File: src/rtl/alu_md_unit_pkg.sv
// alu_pkg: shared types and decode for the alu_md_unit execution unit.
// The optional RV32M path is enabled by defining ALU_MD_M_EXT_EN; the decode
// helper takes that choice as an input so this package is build-independent.
package alu_pkg;

  // Internal operation code produced by decode.
  typedef enum logic [4:0] {
    ALU_ADD,
    ALU_SUB,
    ALU_SLL,
    ALU_SLT,
    ALU_SLTU,
    ALU_XOR,
    ALU_SRL,
    ALU_SRA,
    ALU_OR,
    ALU_AND,
    ALU_MUL,
    ALU_MULH,
    ALU_MULHSU,
    ALU_MULHU,
    ALU_DIV,
    ALU_DIVU,
    ALU_REM,
    ALU_REMU
  } alu_op_e;

  // Control FSM of the unit.
  typedef enum logic [1:0] {
    S_IDLE,
    S_DIV,
    S_HOLD
  } state_e;

  localparam logic [6:0] OPC_OP    = 7'b0110011;
  localparam logic [6:0] F7_ALT    = 7'b0100000;
  localparam logic [6:0] F7_MULDIV = 7'b0000001;

  // Folds the old ALU-control table and the funct decode into one step.
  function automatic alu_op_e alu_decode(
    input logic [1:0] alu_op,
    input logic [2:0] funct3,
    input logic [6:0] funct7,
    input logic [6:0] opcode,
    input logic       m_en
  );
    alu_op_e op;
    op = ALU_ADD;
    case (alu_op)
      2'b01: op = ALU_SUB;
      2'b10: begin
        if (m_en && opcode == OPC_OP && funct7 == F7_MULDIV) begin
          case (funct3)
            3'b000:  op = ALU_MUL;
            3'b001:  op = ALU_MULH;
            3'b010:  op = ALU_MULHSU;
            3'b011:  op = ALU_MULHU;
            3'b100:  op = ALU_DIV;
            3'b101:  op = ALU_DIVU;
            3'b110:  op = ALU_REM;
            default: op = ALU_REMU;
          endcase
        end else begin
          case (funct3)
            // Immediate forms have no SUB, so funct7 only matters for R-type.
            3'b000:  op = (opcode == OPC_OP && funct7 == F7_ALT) ? ALU_SUB : ALU_ADD;
            3'b001:  op = ALU_SLL;
            3'b010:  op = ALU_SLT;
            3'b011:  op = ALU_SLTU;
            3'b100:  op = ALU_XOR;
            3'b101:  op = (funct7 == F7_ALT) ? ALU_SRA : ALU_SRL;
            3'b110:  op = ALU_OR;
            default: op = ALU_AND;
          endcase
        end
      end
      default: op = ALU_ADD;
    endcase
    return op;
  endfunction

endpackage

File: src/rtl/alu_md_unit_if.sv
// alu_md_unit_if: valid/ready issue and result bus of alu_md_unit.
// master = decode/writeback side, slave = the execution unit.
interface alu_md_unit_if #(
  parameter int XLEN = 32
);
  logic            in_valid;
  logic            in_ready;
  logic [1:0]      alu_op;
  logic [2:0]      funct3;
  logic [6:0]      funct7;
  logic [6:0]      opcode;
  logic [XLEN-1:0] a;
  logic [XLEN-1:0] b;
  logic            out_valid;
  logic            out_ready;
  logic [XLEN-1:0] result;
  logic            zero;
  logic            busy;

  modport master (
    output in_valid, alu_op, funct3, funct7, opcode, a, b, out_ready,
    input  in_ready, out_valid, result, zero, busy
  );

  modport slave (
    input  in_valid, alu_op, funct3, funct7, opcode, a, b, out_ready,
    output in_ready, out_valid, result, zero, busy
  );
endinterface

File: src/rtl/alu_md_unit_divider.sv
// alu_divider: radix-2 restoring divider, one quotient bit per cycle.
// Works on magnitudes and fixes the signs on the final step. Divide-by-zero
// and signed overflow are resolved by the parent and never started here.
// Only instantiated when ALU_MD_M_EXT_EN is defined.
module alu_divider #(
  parameter int XLEN    = 32,
  parameter int SHAMT_W = $clog2(XLEN)
) (
  input  logic            clk,
  input  logic            rst,
  input  logic            start,
  input  logic            is_signed,
  input  logic            want_rem,
  input  logic [XLEN-1:0] a,
  input  logic [XLEN-1:0] b,
  output logic            done,
  output logic [XLEN-1:0] res
);

  logic               active;
  logic [SHAMT_W-1:0] cnt;
  logic [XLEN-1:0]    dividend;
  logic [XLEN-1:0]    divisor;
  logic [XLEN-1:0]    rem;
  logic [XLEN-1:0]    quot;
  logic               neg_q;
  logic               neg_r;
  logic               rem_sel;

  logic               a_neg;
  logic               b_neg;
  logic [XLEN-1:0]    a_abs;
  logic [XLEN-1:0]    b_abs;

  logic [XLEN:0]      partial;
  logic               ge;
  logic [XLEN-1:0]    rem_nxt;
  logic [XLEN-1:0]    quot_nxt;

  assign a_neg = is_signed & a[XLEN-1];
  assign b_neg = is_signed & b[XLEN-1];
  assign a_abs = a_neg ? -a : a;
  assign b_abs = b_neg ? -b : b;

  // One restoring step: bring down the next dividend bit, subtract if it fits.
  // NOTE: every always_comb output gets a value before any branch, so no latch can be inferred.
  always_comb begin
    partial  = {rem, dividend[XLEN-1]};
    ge       = partial >= {1'b0, divisor};
    rem_nxt  = partial[XLEN-1:0];
    if (ge) rem_nxt = XLEN'(partial - {1'b0, divisor});
    quot_nxt = {quot[XLEN-2:0], ge};
  end

  // The last step's values feed the result directly, so no extra cycle is spent.
  assign done = active && (cnt == '0);
  assign res  = rem_sel ? (neg_r ? -rem_nxt : rem_nxt)
                        : (neg_q ? -quot_nxt : quot_nxt);

  // Operand capture on start, then one iteration per cycle down to cnt = 0.
  // NOTE: sequential state uses non-blocking assignments so every register samples pre-edge values.
  always_ff @(posedge clk) begin
    if (rst) begin
      active   <= 1'b0;
      cnt      <= '0;
      dividend <= '0;
      divisor  <= '0;
      rem      <= '0;
      quot     <= '0;
      neg_q    <= 1'b0;
      neg_r    <= 1'b0;
      rem_sel  <= 1'b0;
    end else if (start) begin
      active   <= 1'b1;
      cnt      <= SHAMT_W'(XLEN - 1);
      dividend <= a_abs;
      divisor  <= b_abs;
      rem      <= '0;
      quot     <= '0;
      neg_q    <= a_neg ^ b_neg;
      neg_r    <= a_neg;
      rem_sel  <= want_rem;
    end else if (active) begin
      dividend <= {dividend[XLEN-2:0], 1'b0};
      rem      <= rem_nxt;
      quot     <= quot_nxt;
      if (cnt == '0) active <= 1'b0;
      else           cnt    <= cnt - 1'b1;
    end
  end

endmodule

File: src/rtl/alu_md_unit.sv
// alu_md_unit: registered RV32I ALU with ALU-control decode and an optional
// RV32M multiply/divide path behind a valid/ready handshake. One operation
// in flight; results held until accepted.
// Build option: define ALU_MD_M_EXT_EN to include MUL*/DIV*/REM* support.
module alu_md_unit
  import alu_pkg::*;
#(
  parameter int XLEN    = 32,
  parameter int SHAMT_W = $clog2(XLEN)
) (
  input logic          clk,
  input logic          rst,
  alu_md_unit_if.slave bus
);

`ifdef ALU_MD_M_EXT_EN
  localparam logic M_EN = 1'b1;
`else
  localparam logic M_EN = 1'b0;
`endif

  localparam logic [XLEN-1:0] INT_MIN = {1'b1, {(XLEN-1){1'b0}}};

  state_e             state;
  alu_op_e            op;
  logic [XLEN-1:0]    result_q;
  logic               zero_q;
  logic [SHAMT_W-1:0] shamt;
  logic [XLEN-1:0]    alu_res;
  logic               accept;
  logic               is_div;
  logic               div_signed;
  logic               b_zero;
  logic               div_corner;
  logic               div_start;
  logic               div_done;
  logic [XLEN-1:0]    div_res;

  assign op         = alu_decode(bus.alu_op, bus.funct3, bus.funct7, bus.opcode, M_EN);
  assign shamt      = bus.b[SHAMT_W-1:0];
  assign accept     = bus.in_valid & bus.in_ready;

  assign is_div     = op inside {ALU_DIV, ALU_DIVU, ALU_REM, ALU_REMU};
  assign div_signed = op inside {ALU_DIV, ALU_REM};
  assign b_zero     = (bus.b == '0);
  // Divide-by-zero and signed overflow have closed-form answers: no iteration.
  assign div_corner = b_zero | (div_signed & (bus.a == INT_MIN) & (bus.b == '1));
  assign div_start  = accept & is_div & ~div_corner;

`ifdef ALU_MD_M_EXT_EN
  logic [2*XLEN-1:0] a_sx, b_sx, a_zx, b_zx;
  logic [2*XLEN-1:0] p_ss, p_su, p_uu;

  assign a_sx = {{XLEN{bus.a[XLEN-1]}}, bus.a};
  assign b_sx = {{XLEN{bus.b[XLEN-1]}}, bus.b};
  assign a_zx = {{XLEN{1'b0}}, bus.a};
  assign b_zx = {{XLEN{1'b0}}, bus.b};
  // Extending to 2*XLEN before multiplying gives the correct signed product mod 2^(2*XLEN).
  assign p_ss = a_sx * b_sx;
  assign p_su = a_sx * b_zx;
  assign p_uu = a_zx * b_zx;

  alu_divider #(
    .XLEN    (XLEN),
    .SHAMT_W (SHAMT_W)
  ) u_divider (
    .clk       (clk),
    .rst       (rst),
    .start     (div_start),
    .is_signed (div_signed),
    .want_rem  (op inside {ALU_REM, ALU_REMU}),
    .a         (bus.a),
    .b         (bus.b),
    .done      (div_done),
    .res       (div_res)
  );
`else
  assign div_done = 1'b0;
  assign div_res  = '0;
`endif

  // Single-cycle result: base ALU, multiplies and divide corner cases.
  always_comb begin
    alu_res = '0;
    case (op)
      ALU_ADD:    alu_res = bus.a + bus.b;
      ALU_SUB:    alu_res = bus.a - bus.b;
      ALU_SLL:    alu_res = bus.a << shamt;
      ALU_SLT:    alu_res = XLEN'($signed(bus.a) < $signed(bus.b));
      ALU_SLTU:   alu_res = XLEN'(bus.a < bus.b);
      ALU_XOR:    alu_res = bus.a ^ bus.b;
      ALU_SRL:    alu_res = bus.a >> shamt;
      ALU_SRA:    alu_res = XLEN'($signed(bus.a) >>> shamt);
      ALU_OR:     alu_res = bus.a | bus.b;
      ALU_AND:    alu_res = bus.a & bus.b;
`ifdef ALU_MD_M_EXT_EN
      ALU_MUL:    alu_res = p_uu[XLEN-1:0];
      ALU_MULH:   alu_res = p_ss[2*XLEN-1:XLEN];
      ALU_MULHSU: alu_res = p_su[2*XLEN-1:XLEN];
      ALU_MULHU:  alu_res = p_uu[2*XLEN-1:XLEN];
      // Only consumed when div_corner is set: /0 gives all-ones, overflow gives a.
      ALU_DIV:    alu_res = b_zero ? '1 : bus.a;
      ALU_DIVU:   alu_res = '1;
      ALU_REM,
      ALU_REMU:   alu_res = b_zero ? bus.a : '0;
`endif
      default:    alu_res = '0;
    endcase
  end

  // Control FSM with registered result/zero; HOLD doubles as an accept state.
  always_ff @(posedge clk) begin
    if (rst) begin
      state    <= S_IDLE;
      result_q <= '0;
      zero_q   <= 1'b1;
    end else begin
      case (state)
        S_IDLE, S_HOLD: begin
          if (accept) begin
            if (div_start) begin
              state <= S_DIV;
            end else begin
              state    <= S_HOLD;
              result_q <= alu_res;
              zero_q   <= (alu_res == '0);
            end
          end else if (state == S_HOLD && bus.out_ready) begin
            state <= S_IDLE;
          end
        end
        S_DIV: begin
          if (div_done) begin
            state    <= S_HOLD;
            result_q <= div_res;
            zero_q   <= (div_res == '0);
          end
        end
        default: state <= S_IDLE;
      endcase
    end
  end

  assign bus.in_ready  = (state == S_IDLE) | ((state == S_HOLD) & bus.out_ready);
  assign bus.out_valid = (state == S_HOLD);
  assign bus.result    = result_q;
  assign bus.zero      = zero_q;
`ifdef ALU_MD_M_EXT_EN
  assign bus.busy      = (state == S_DIV);
`else
  assign bus.busy      = 1'b0;
`endif

endmodule

File: src/flat_wrapper.sv
// flat-port wrapper written by rule: the top's interface ports become plain ports
module alu_md_unit_flat import alu_pkg::*;
#(
  parameter int XLEN    = 32,
  parameter int SHAMT_W = $clog2(XLEN)
)
  (clk, rst, bus_in_valid, bus_alu_op, bus_funct3, bus_funct7, bus_opcode, bus_a, bus_b, bus_out_ready, bus_in_ready, bus_out_valid, bus_result, bus_zero, bus_busy);
  alu_md_unit_if #(.XLEN(XLEN)) bus_i ();
  input logic clk;
  input logic rst;
  input wire logic [$bits(bus_i.in_valid)-1:0] bus_in_valid;
  input wire logic [$bits(bus_i.alu_op)-1:0] bus_alu_op;
  input wire logic [$bits(bus_i.funct3)-1:0] bus_funct3;
  input wire logic [$bits(bus_i.funct7)-1:0] bus_funct7;
  input wire logic [$bits(bus_i.opcode)-1:0] bus_opcode;
  input wire logic [$bits(bus_i.a)-1:0] bus_a;
  input wire logic [$bits(bus_i.b)-1:0] bus_b;
  input wire logic [$bits(bus_i.out_ready)-1:0] bus_out_ready;
  output wire logic [$bits(bus_i.in_ready)-1:0] bus_in_ready;
  output wire logic [$bits(bus_i.out_valid)-1:0] bus_out_valid;
  output wire logic [$bits(bus_i.result)-1:0] bus_result;
  output wire logic [$bits(bus_i.zero)-1:0] bus_zero;
  output wire logic [$bits(bus_i.busy)-1:0] bus_busy;
  assign bus_i.in_valid = bus_in_valid;
  assign bus_i.alu_op = bus_alu_op;
  assign bus_i.funct3 = bus_funct3;
  assign bus_i.funct7 = bus_funct7;
  assign bus_i.opcode = bus_opcode;
  assign bus_i.a = bus_a;
  assign bus_i.b = bus_b;
  assign bus_i.out_ready = bus_out_ready;
  assign bus_in_ready = bus_i.in_ready;
  assign bus_out_valid = bus_i.out_valid;
  assign bus_result = bus_i.result;
  assign bus_zero = bus_i.zero;
  assign bus_busy = bus_i.busy;
  alu_md_unit #(.XLEN(XLEN), .SHAMT_W(SHAMT_W)) u_core (.clk(clk), .rst(rst), .bus(bus_i));
endmodule
File: config.mk
export PLATFORM = ihp-sg13g2
export DESIGN_NAME = alu_md_unit_flat
export DESIGN_NICKNAME = d
export VERILOG_FILES = /design/src/rtl/alu_md_unit_pkg.sv /design/src/rtl/alu_md_unit_if.sv /design/src/rtl/alu_md_unit_divider.sv /design/src/rtl/alu_md_unit.sv /design/src/flat_wrapper.sv
export SDC_FILE = /design/constraint.sdc
export NUM_CORES = 1
export LEC_CHECK = 0
export ABC_AREA = 1
export ABC_CLOCK_PERIOD_IN_PS = 3500
export BUFFER_PORTS_ARGS = -buffer_cell sg13g2_buf_2
export CORE_ASPECT_RATIO = 1.25
export CORE_MARGIN = 20
export CORE_UTILIZATION = 30
export CTS_BUF_LIST = sg13g2_buf_4 sg13g2_buf_8
export CTS_CLUSTER_SIZE = 8
export DETAILED_ROUTE_END_ITERATION = 10
export PLACE_DENSITY_LB_ADDON = 0.05
export SLEW_MARGIN = 20
export SYNTH_ARGS = -nofsm -noshare
export SYNTH_HDL_FRONTEND = slang
export SYNTH_SLANG_ARGS = --single-unit
export TNS_END_PERCENT = 20
File: constraint.sdc
create_clock -name clk -period 3.5 [get_ports clk]
set_clock_uncertainty 0.1 [all_clocks]
set_input_delay 0.7 -clock clk [delete_from_list [all_inputs] [get_ports clk]]
set_output_delay 0.7 -clock clk [all_outputs]
set_load 0.05 [all_outputs]
After elaboration in Yosys (flattened, before gate mapping)
Cells that the tools add are included.

Word-level logic and storage cells: 73. Input bits: 87. Bits in registers: 35. Output and inout port bits: 36.

Reduce and logical (&&, ||, !) cells: 12. Equal/unequal tests: 28. Multiplexer cells: 9. Shift operators: 3. $add $sub $neg: 2. Bitwise logic cells: 14. Magnitude comparators: 2.

Operator list (number): $pmux W32 S10 (1); $eq A32 B32 Y1 const B (2); $logic_not A32 Y1 (2); $lt A32 B32 Y1 (2); $pmux W5 S7 (1); $add A32 B32 Y32 (1); $and A32 B32 Y32 (1); $or A32 B32 Y32 (1); $shl A32 B5 Y32 (1); $shr A32 B5 Y32 (1); $sshr A32 B5 Y32 (1); $sub A32 B32 Y32 (1); $xor A32 B32 Y32 (1); $eq A5 B3 Y1 const B (4); $eq A5 B4 Y1 const B (4); $eq A7 B6 Y1 const B (2); $eq A5 B2 Y1 const B (2); $eq A5 B5 Y1 const B (2); $pmux W5 S2 (1); $eq A3 B3 Y1 const B (3); $and A1 B1 Y1 (6); $eq A3 B2 Y1 const B (2); $mux W2 (3); $eq A5 B1 Y1 const B (1); other kinds (17) (24).

Logic depth before layout (Yosys ltp)
Gate-level depths: netlist of run 1.

Depth after elaboration: 15. Mapped depth: 47. Mapped depth without buffers: 46.

Worst setup path before layout of run 1
Ideal clock, no wire load.

Path type: input to register. From: in bus_b[0]. To: reg u_core.zero_q, in the netlist u_core.bus.zero. Data required time: 3282 ps. Buffers on the path: 4. Library setup time: 118 ps. Cell stages on the path: 35. Slack: 131 ps. Arrival: 3150 ps. Cells stage by stage: buf_8 -> buf_8 -> inv_2 -> buf_2 -> buf_4 -> a21o_1 -> a21oi_1 -> o21ai_1 -> a22oi_1 -> a21oi_1 -> nor3_1 -> nand2_1 -> nor3_1 -> nand2_1 -> nor2_1 -> nand3_1 -> nand2b_1 -> nor2_1 -> nand2_1 -> nor2_1 -> nand3_1 -> nor2_1 -> nand2_1 -> nor2_1 -> nand3_1 -> nor2_1 -> nor2b_1 -> nand2_1 -> nor2_1 -> nand2_1 -> nor2_1 -> nand3_1 -> nor2_1 -> nand3_1 -> nand2_1.

Word-level cells in the longest chain between the ends: 7.

Ends and longest elaborated chain: start, declared (line flat_wrapper.sv:17) `input wire logic [$bits(bus_i.b)-1:0] bus_b;`; branches (longest 7 deep; another with $sub A32 B32 Y32); end signal, assigned (line alu_md_unit.sv:126) `zero_q <= (alu_res == '0);`; end signal, assigned (line alu_md_unit.sv:136) `zero_q <= (div_res == '0);`; end, declared (line alu_md_unit.sv:27) `logic zero_q;`.

Parallel ways; which one is timed is not known. A chain may end at the register's enable or synchronous reset.

Worst setup path after layout of run 1
From: in bus_b[0]. To: reg u_core.result_q[1], in the netlist u_core.bus.result[1].

Word-level cells in the longest chain between the ends: 7.

Ends and longest elaborated chain: branches (longest 7 deep; another with $sub A32 B32 Y32); end signal, assigned (line alu_md_unit.sv:125) `result_q <= alu_res;`; end signal, assigned (line alu_md_unit.sv:135) `result_q <= div_res;`; end, declared (line alu_md_unit.sv:26) `logic [XLEN-1:0] result_q;`.

Parallel ways; which one is timed is not known.

==> metrics.cfg, run 1 <==
[status]
status=finished, violations left
violations=setup timing

[setup_path]
cpPeakStageDelay_ns=0.17
start_kind=input pin
crit_path_max_fanout=8
crit_type=in2reg
worstPathArrival_ns=3.76
cp_common_cell=buf_1
worst_path_max_delay_cell=o21ai_1
end_kind=flop
crit_required_ns=3.45

[floorplan]
design.core.area_um2=50700
rows=66
nWellTaps=0
dieArea_um2=71600
die_w_um=243
chipHeight_um=294
io_pins=123
initial_core_util_pct=30.6

[placed_design]
finalWeightedCongestion=0.521
dp_cells=2329
hpwlAfterDp_um=53200
port_buffers=121
dpl_cell_area_um2=20800

[clock_network]
htreeDepth=3
postCtsHoldBufs=0
cts_buffers=9
clock-sinks=34
cts.reportedPaths.clkPinSlew_ns=0.03
cts_root_buf=buf_8
clock_latency_ns=0.17
cts_tree=done
ctsLongestPathBuffers=2

[timing]
relSlewSlack_pct=87.7
fin_crit_sh_pct=109
worst_slack_ns=-0.309
finalSetupViolations=8
grt_setup_unrepaired=true
fmax_mhz=263
hold_viol=0
timing.setup.tns_ns=-1.16
worstMarginPinSlew_ns=0.309
post-route-min-period_ns=3.81
slew_viol_final=0
drv_fanout=0

[grt]
grt_pass1_vias=13100
grt_pass1_wl_um=90000
grt_usage_pct=11.0
grt_max_degree=9
overflow=0
antenna_found_initial=0

[synth]
syn_inst=1680
netlist_area_um2=15500
yosys_warnings=1
synth.distinct_cells=36
ys_seq_elements=34
yosysSeqAreaShare_pct=10.7
synth.avg_cell_area_um2=9.23

[finish]
fill_cells=3648
fin_cells=2449
area_growth_pct=44.9
n_antenna_cell=0
final_area_um2=22500
layout_common_cells=buf_1 (622), nand2_1 (302), nor2_1 (211)
final_common_cell=buf_1
layout-drive-gt1-share_pct=15.8
nets=2532
fin_util_pct=44.4

[drt]
viasPerCell=5.51
vias=13500
firstDrtPassIters=4
drc_errors=0
wl_per_cell_um=24.8
ant_nets=0
wirelength_um=60700
drtIter0Drc=747

[pwr]
ir_drop_uv=2990
powerDensity_nw_per_um2=92.7
report.power.total_mw=2.08
p_leak_nw=1800

[hold_path]
hold_path_class=reg2reg

[job]
maxCapViolCount=0

-- critical path: cells and delay by family --
family                 cells  cell delay (ns)
AO/OA/AOI/OAI              5             0.54
buffers and inverters     28             1.99
AND/OR/NAND/NOR            6             0.49
-- routing by layer --
layer	vias up	global-route usage, %	wire (um)
Metal5	-	0	22
Metal4	2	0.998	3750
Metal3	438	16.8	25900
Metal2	6065	27.5	31000
Metal1	6991	-	-
-- flip-flops by register name (all words and copies together), names as in the netlist --
register / cells
u_core.state: 1
u_core.bus.zero: 1
u_core.bus.result: 32
-- area by class of cell --
| cell class | instances | area (um2) | share of cell area [%] |
|---|---|---|---|
| clock buffers | 9 | 212 | 0.945 |
| clock inverters | 6 | 32.7 | 0.145 |
| inverters | 203 | 1130 | 5.02 |
| flip-flops and latches | 34 | 1670 | 7.41 |
| tie cells | 35 | 254 | 1.13 |
| multi-input cells | 1335 | 12200 | 54.5 |
| repair buffers | 827 | 6920 | 30.8 |
-- final timing paths --
| path | from | end | slack [ns] | cells past startpoint |
|---|---|---|---|---|
| hold reg to reg | u_core.bus.result[21] | u_core.bus.result[21] | 0.23 | 2 |
| setup reg to reg | u_core.state[1] | u_core.bus.zero | 1.15 | 25 |
| setup / recovery | bus_b[0] | u_core.bus.result[1] | -0.31 | 39 |
| hold / removal | u_core.bus.result[21] | u_core.bus.result[21] | 0.23 | 2 |
-- synthesized netlist by cell type (all sizes together) --
master  number  area share [%]
a21o        12            0.98
a21oi      204              12
a221oi      11             1.0
a22oi       39             2.7
and2        11            0.64
and3         2            0.16
and4         1           0.094
buf        106             6.0
dfrbpq      34              11
inv        203             7.2
mux2        24             2.8
nand2      387              19
nand2b      46             2.8
nand3       90             5.3
nand3b       2            0.16
nand4        5            0.35
nor2       235              11
nor2b       22             1.3
nor3        20             1.2
nor4        11            0.77
o21ai      191              11
or2          1           0.059
tiehi        1           0.047
tielo        1           0.047
xnor2       20             1.9
xor2         1           0.094
-- where the power goes --
group	switching, mW	internal [mW]
logic	0.714	0.483
clock network	0.110	0.193
registers	0.0115	0.570
-- through the flow --
step                worst slack, ns  hold slack [ns]
floorplan                     0.131            0.357
global placement             -0.670            0.219
detailed placement           -0.613            0.218
CTS                          -0.206            0.231
global route                 -0.510            0.244
finish                       -0.309            0.229
-- repair_timing --
item / CTS / global route
setup endpoints to repair: 7 / 12
pin swaps: 48 / 48
setup buffers: 94 / 17
resized for setup: 71 / 57
-- cell families after synthesis --
| family | share of synthesized area, % |
|---|---|
| and+or+nand+nor | 43.2 |
| AOI/OAI and AO/OA | 28.0 |
| buffers and inverters | 13.2 |
| DFF | 10.7 |
| muxes | 2.81 |
| xor gates and xnor gates | 1.97 |
| other | 0.0936 |
Power figures use the tool's default switching activity.
==> run 2: changes to the inputs <==
Settings changed: GPL_TIMING_DRIVEN set to 0.
==> run 2 against run 1 <==
  * The run still ends with setup timing unresolved
  * Via count decreased by 6.5%
  * Worst hold slack hardly changed
  * First-iteration DRC count grew 36%
  * Non-clock buffer count fell by 432
  * Sequential share of layout area increased by 1.1 points
  * Sequential cell count is the same
  * Clock power increased by 2%
  * Critical endpoint is now u_core.bus.zero
  * Highest routed layer unchanged
==> metrics.cfg, run 2 (same netlist as run 1, synthesis figures left out) <==
[clock_network]
ctsLongestPathBuffers=2
htreeDepth=3
clock-sinks=34
cts_root_buf=buf_8
clock_latency_ns=0.17
cts_tree=done
cts.reportedPaths.clkPinSlew_ns=0.03
cts_buffers=9
postCtsHoldBufs=0

[drt]
vias=12600
drc_errors=0
firstDrtPassIters=5
wirelength_um=63300
viasPerCell=6.25
drtIter0Drc=1018
wl_per_cell_um=31.4
ant_nets=0

[pwr]
powerDensity_nw_per_um2=101
p_switching_uw=820
p_clk_share_pct=15.7
p_leak_nw=1980
switching_share_pct=41.5
ir_drop_uv=2830
comb_power_share_pct=54.9
cell_internal_pwr_mw=1.16
p_seq_share_pct=29.4

[floorplan]
chipHeight_um=294
die_w_um=243
design.core.area_um2=50700
rows=66
dieArea_um2=71600
io_pins=123
initial_core_util_pct=30.6
nWellTaps=0

[setup_path]
worst_path_max_delay_cell=o21ai_1
r2r_cells=26
cp_top_family=simple AND/OR/NAND/NOR gates
cp_common_cell=nor2_2
reg2reg_to=u_core.bus.zero
cpPeakStageDelay_ns=0.20
crit_type=in2reg
crit_required_ns=3.46
worstPathArrival_ns=3.86
end_kind=flop
start_kind=input pin
worstSetupStartpoint=bus_b[3]
r2r_slack_ns=0.97
crit_path_max_fanout=8
crit_buf_inv=10
r2r_start=u_core.state[1]

[placed_design]
dp_cells=1891
port_buffers=94
place_ws_ns=-1.55
finalWeightedCongestion=0.564
hpwlAfterDp_um=54400

[timing]
hold_viol=0
post-route-min-period_ns=3.91
relSlewSlack_pct=85.2
worstMarginPinSlew_ns=0.371
finalSetupViolations=6
grt_setup_unrepaired=true
fin_crit_sh_pct=112
fmax_mhz=256
holdWs_ns=0.228
slew_viol_final=0
worst_slack_ns=-0.407
drv_fanout=0

[finish]
final_common_cell=nand2_1
layout_common_cells=nand2_1 (304), buf_1 (215), nor2_1 (208)
fin_util_pct=38.8
area_growth_pct=26.8
layout-drive-gt1-share_pct=18.8
fin_cells=2017
n_antenna_cell=0
largest_reg_flops=32
nets=2100

[status]
violations=setup timing
status=finished, violations left

[grt]
grt_util_metal2_pct=28.3
metal3_usage_pct=16.8
grt_usage_pct=11.4
grt_max_degree=9
gr-usage-metal4_pct=1.68
grt_pass1_wl_um=89500
grt_pass1_vias=12200
grt-busiest-layer=Metal2
overflow=0
antenna_found_initial=0

[hold_path]
hold_path_class=reg2reg
holdPathEnd=u_core.bus.result[13]
hold_path_depth=2
min-delay-start=u_core.bus.result[13]

[job]
maxCapViolCount=0

-- run 2: how the worst max path moves through the flow --
stage	slack [ns]	cells past startpoint	to
final	-0.41	33	u_core.bus.zero
after global routing	-0.65	40	u_core.bus.zero
after CTS	-0.46	39	u_core.bus.zero
after detailed placement	-1.55	39	u_core.bus.zero
after global placement	-1.04	36	u_core.bus.zero
after floorplan	0.13	35	u_core.bus.zero
-- run 2: tightest hold or removal path, stage by stage, from the launching register on --
cell      delay (ns)
dfrbpq_1        0.17
o21ai_1         0.09
a21oi_1         0.03
-- run 2: power by group through the flow --
stage | sequential, mW | clock [mW] | combinational (mW)
after floorplan | 0.642 | 0 | 0.550
after global placement | 0.586 | 0 | 0.895
after detailed placement | 0.585 | 0 | 0.922
after CTS | 0.582 | 0.316 | 1.03
after global routing | 0.584 | 0.333 | 1.18
final | 0.581 | 0.310 | 1.09
-- run 2: per-layer routing --
layer / vias up / wire length [um]
Metal3: 614 / 26200
Metal4: 18 / 6060
Metal1: 6139 / -
Metal2: 5844 / 31000
Metal5: - / 31
-- run 2: area by class of cell --
class	count	area [um2]
clock inverter	6	32.7
clock buffer	9	212
buffer	106	1170
tie	35	254
timing repair buffer	289	2850
fill	3688	31000
multi-input combinational	1335	12300
sequential	34	1670
inverter	203	1160
-- run 2: repair_timing --
action                                  CTS  global route
pin swaps                                55            54
gates cloned                              0             0
gates resized for setup                 181            69
endpoints found under the setup margin   16            11
setup buffers                            85            29
-- run 2: metrics by stage --
stage	power, mW	TNS, ns	instance area [um2]
3_3_place_gp	1.48	-2.84	16600
4_1_cts	1.93	-1.31	19100
3_5_place_dp	1.51	-7.59	17200
6_report	1.98	-1.04	19700
2_1_floorplan	1.19	0	15700
5_1_grt	2.10	-3.43	19700
==> run 3: changes to the inputs <==
--- a/config.mk
+++ b/config.mk
@@ -7,3 +7,2 @@
 export LEC_CHECK = 0
-export ABC_AREA = 1
 export ABC_CLOCK_PERIOD_IN_PS = 3500
==> constraint.sdc (replaced) <==
create_clock -name clk -period 3.5 [get_ports clk]
set_clock_uncertainty 0.1 [all_clocks]
set_input_delay 0 -clock clk [delete_from_list [all_inputs] [get_ports clk]]
set_output_delay 0 -clock clk [all_outputs]
set_load 0.05 [all_outputs]
==> run 3 against run 2 <==
  * Largest power group unchanged
  * Fmax rose by 19%
  * The run now ends clean
  * Largest cell class unchanged
  * Cell count is 2.4% lower
  * Core utilization decreased by 3.7 points
==> metrics.cfg, run 3 <==
[timing]
slew_viol_final=0
hold_viol=0
finalSetupViolations=0
timing.setup.tns_ns=0
drv_fanout=0
fin_crit_sh_pct=94.1
relSlewSlack_pct=73.7
post-route-min-period_ns=3.29
fmax_mhz=304
worst_slack_ns=0.206
grt_setup_unrepaired=false
worstMarginPinSlew_ns=0.659

[setup_path]
crit_type=in2reg
start_kind=input pin
r2r_cells=15
worstPathArrival_ns=3.24
end_kind=flop
reg2reg_to=u_core.bus.zero
r2r_start=u_core.state[1]
r2r_slack_ns=0.85
crit_required_ns=3.44
crit_path_max_fanout=8

[synth]
yosys.area.top_type=o21ai_1
yosys_warnings=1
synth.distinct_cells=45
ys_seq_elements=34
ys.flop_type=dfrbpq_1
synth_commonest_cells=o21ai_1 (196), nor2_1 (194), buf_1 (164)
yosysMostFrequentCell=o21ai_1
synth_top_cell_area_share_pct=9.29
yosysSeqAreaShare_pct=8.70
syn_inst=1662
netlist_area_um2=19100
synth.top_cells.by_area=o21ai_1 (9.3%), mux2_1 (9.0%), mux4_1 (9.0%)
synth.avg_cell_area_um2=11.5

[clock_network]
clock-sinks=34
cts_root_buf=buf_8
cts_buffers=9
htreeDepth=3
clock_latency_ns=0.17
ctsLongestPathBuffers=2
cts.reportedPaths.clkPinSlew_ns=0.03
cts_tree=done

[pwr]
switching_share_pct=41.6
p_clk_share_pct=13.9
p_leak_nw=2620
comb_power_share_pct=60.5
report.power.total_mw=2.27
powerDensity_nw_per_um2=102
cell_internal_pwr_mw=1.32
ir_drop_uv=2040
p_seq_share_pct=25.6
p_switching_uw=942

[drt]
firstDrtPassIters=5
vias=14000
drc_errors=0
viasPerCell=7.09
drtIter0Drc=1024
ant_nets=0
wl_per_cell_um=41.3
wirelength_um=81300

[floorplan]
rows=74
nWellTaps=0
design.core.area_um2=63100
dieArea_um2=85700
initial_core_util_pct=30.3
chipHeight_um=322
io_pins=123
die_w_um=266

[hold_path]
min-delay-start=bus_out_ready
holdPathEnd=u_core.state[1]
hold_path_class=in2reg
hold_path_depth=4

[grt]
overflow=0
antenna_found_initial=0
grt_pass1_wl_um=113000
grt_pass1_vias=13300
grt_max_degree=9
grt_usage_pct=12.2

[placed_design]
finalWeightedCongestion=0.592
place_ws_ns=-1.76
port_buffers=60
hpwlAfterDp_um=69600

[finish]
area_growth_pct=15.7
n_antenna_cell=0
multi_input_area_um2=15000
layout_common_cells=buf_1 (296), o21ai_1 (196), nor2_1 (193)
seqCellArea_um2=1670
layout-drive-gt1-share_pct=12.4
final_common_cell=buf_1
fill_cells=4450
largest_reg_flops=32
nets=2052

[job]
maxCapViolCount=0

[status]
status=finished, final reports clean

[run 3: cell type report]
class	instances	area share, %
sequential	34	7.52
clock buffer	9	0.958
inverter	50	1.29
clock inverter	6	0.147
tie	35	1.15
multi-input combinational	1348	67.5
timing repair buffer	261	10.6
buffer	226	10.9
[run 3: repair_timing]
item	4_1_cts	5_1_grt
gates resized for setup	54	48
setup endpoints to repair	16	4
hold buffers	2	0
pin swaps	16	28
setup buffers	30	31
hold endpoints to repair	3	0
[run 3: worst max path at each step]
| stage | start | end | cells after the start |
|---|---|---|---|
| final | bus_b[2] | u_core.bus.zero | 22 |
| after global routing | bus_funct3[0] | u_core.bus.zero | 17 |
| after CTS | bus_a[7] | u_core.bus.zero | 23 |
| after detailed placement | bus_b[0] | u_core.bus.zero | 21 |
| after global placement | bus_b[0] | u_core.bus.zero | 17 |
| after floorplan | bus_b[0] | u_core.bus.zero | 17 |
[run 3: worst max-delay path: stages]
cell and delay [ns]:
buf_2 0.09, buf_16 0.08, buf_2 0.13, buf_2 0.14, buf_4 0.15, buf_1 0.17, buf_4 0.19, buf_1 0.14
buf_2 0.19, nor2_1 0.07, a21oi_1 0.09, o21ai_1 0.09, a221oi_1 0.15, o21ai_1 0.14, buf_8 0.12, nor4_2 0.20
nand4_1 0.18, nor4_2 0.24, nand4_1 0.28, nor4_2 0.18, nand4_1 0.12, o21ai_1 0.10
[run 3: metrics by stage]
step	std cells	hold WS (ns)	util (%)	instance area, um2
after floorplan	1695	0.00329	-	19400
after global placement	1755	0.0482	31.6	19900
after detailed placement	1893	0.0306	33.2	20900
after CTS	1940	0.0343	34.4	21700
after global routing	1969	0.0469	35.1	22200
final	1969	0.0421	35.1	22200
[run 3: per-layer routing]
| layer | GRT usage, % | vias to the layer above | wire (um) |
|---|---|---|---|
| Metal3 | 17.3 | 738 | 32400 |
| Metal4 | 2.68 | 23 | 8880 |
| Metal5 | 0 | - | 182 |
| Metal2 | 30.4 | 6684 | 39800 |
| Metal1 | - | 6506 | - |
[run 3: power by group through the flow]
stage,clock network (mW),registers (mW),logic [mW]
finish,0.315,0.580,1.37
global route,0.336,0.583,1.48
CTS,0.317,0.581,1.33
detailed placement,0,0.585,1.27
global placement,0,0.585,1.23
floorplan,0,0.639,0.806
[run 3: cell families (layout without fill, tap and decap cells)]
kind of cell           after synthesis  after routing  synth area share (%)
AND/OR/NAND/NOR                    694            694                  30.7
AO/OA/AOI/OAI                      458            458                  24.5
buffers and inverters              278            552                  13.7
multiplexers                       143            143                  18.3
XOR/XNOR                            53             53                  4.02
flip-flops                          34             34                  8.70
other                                2             35                0.0758
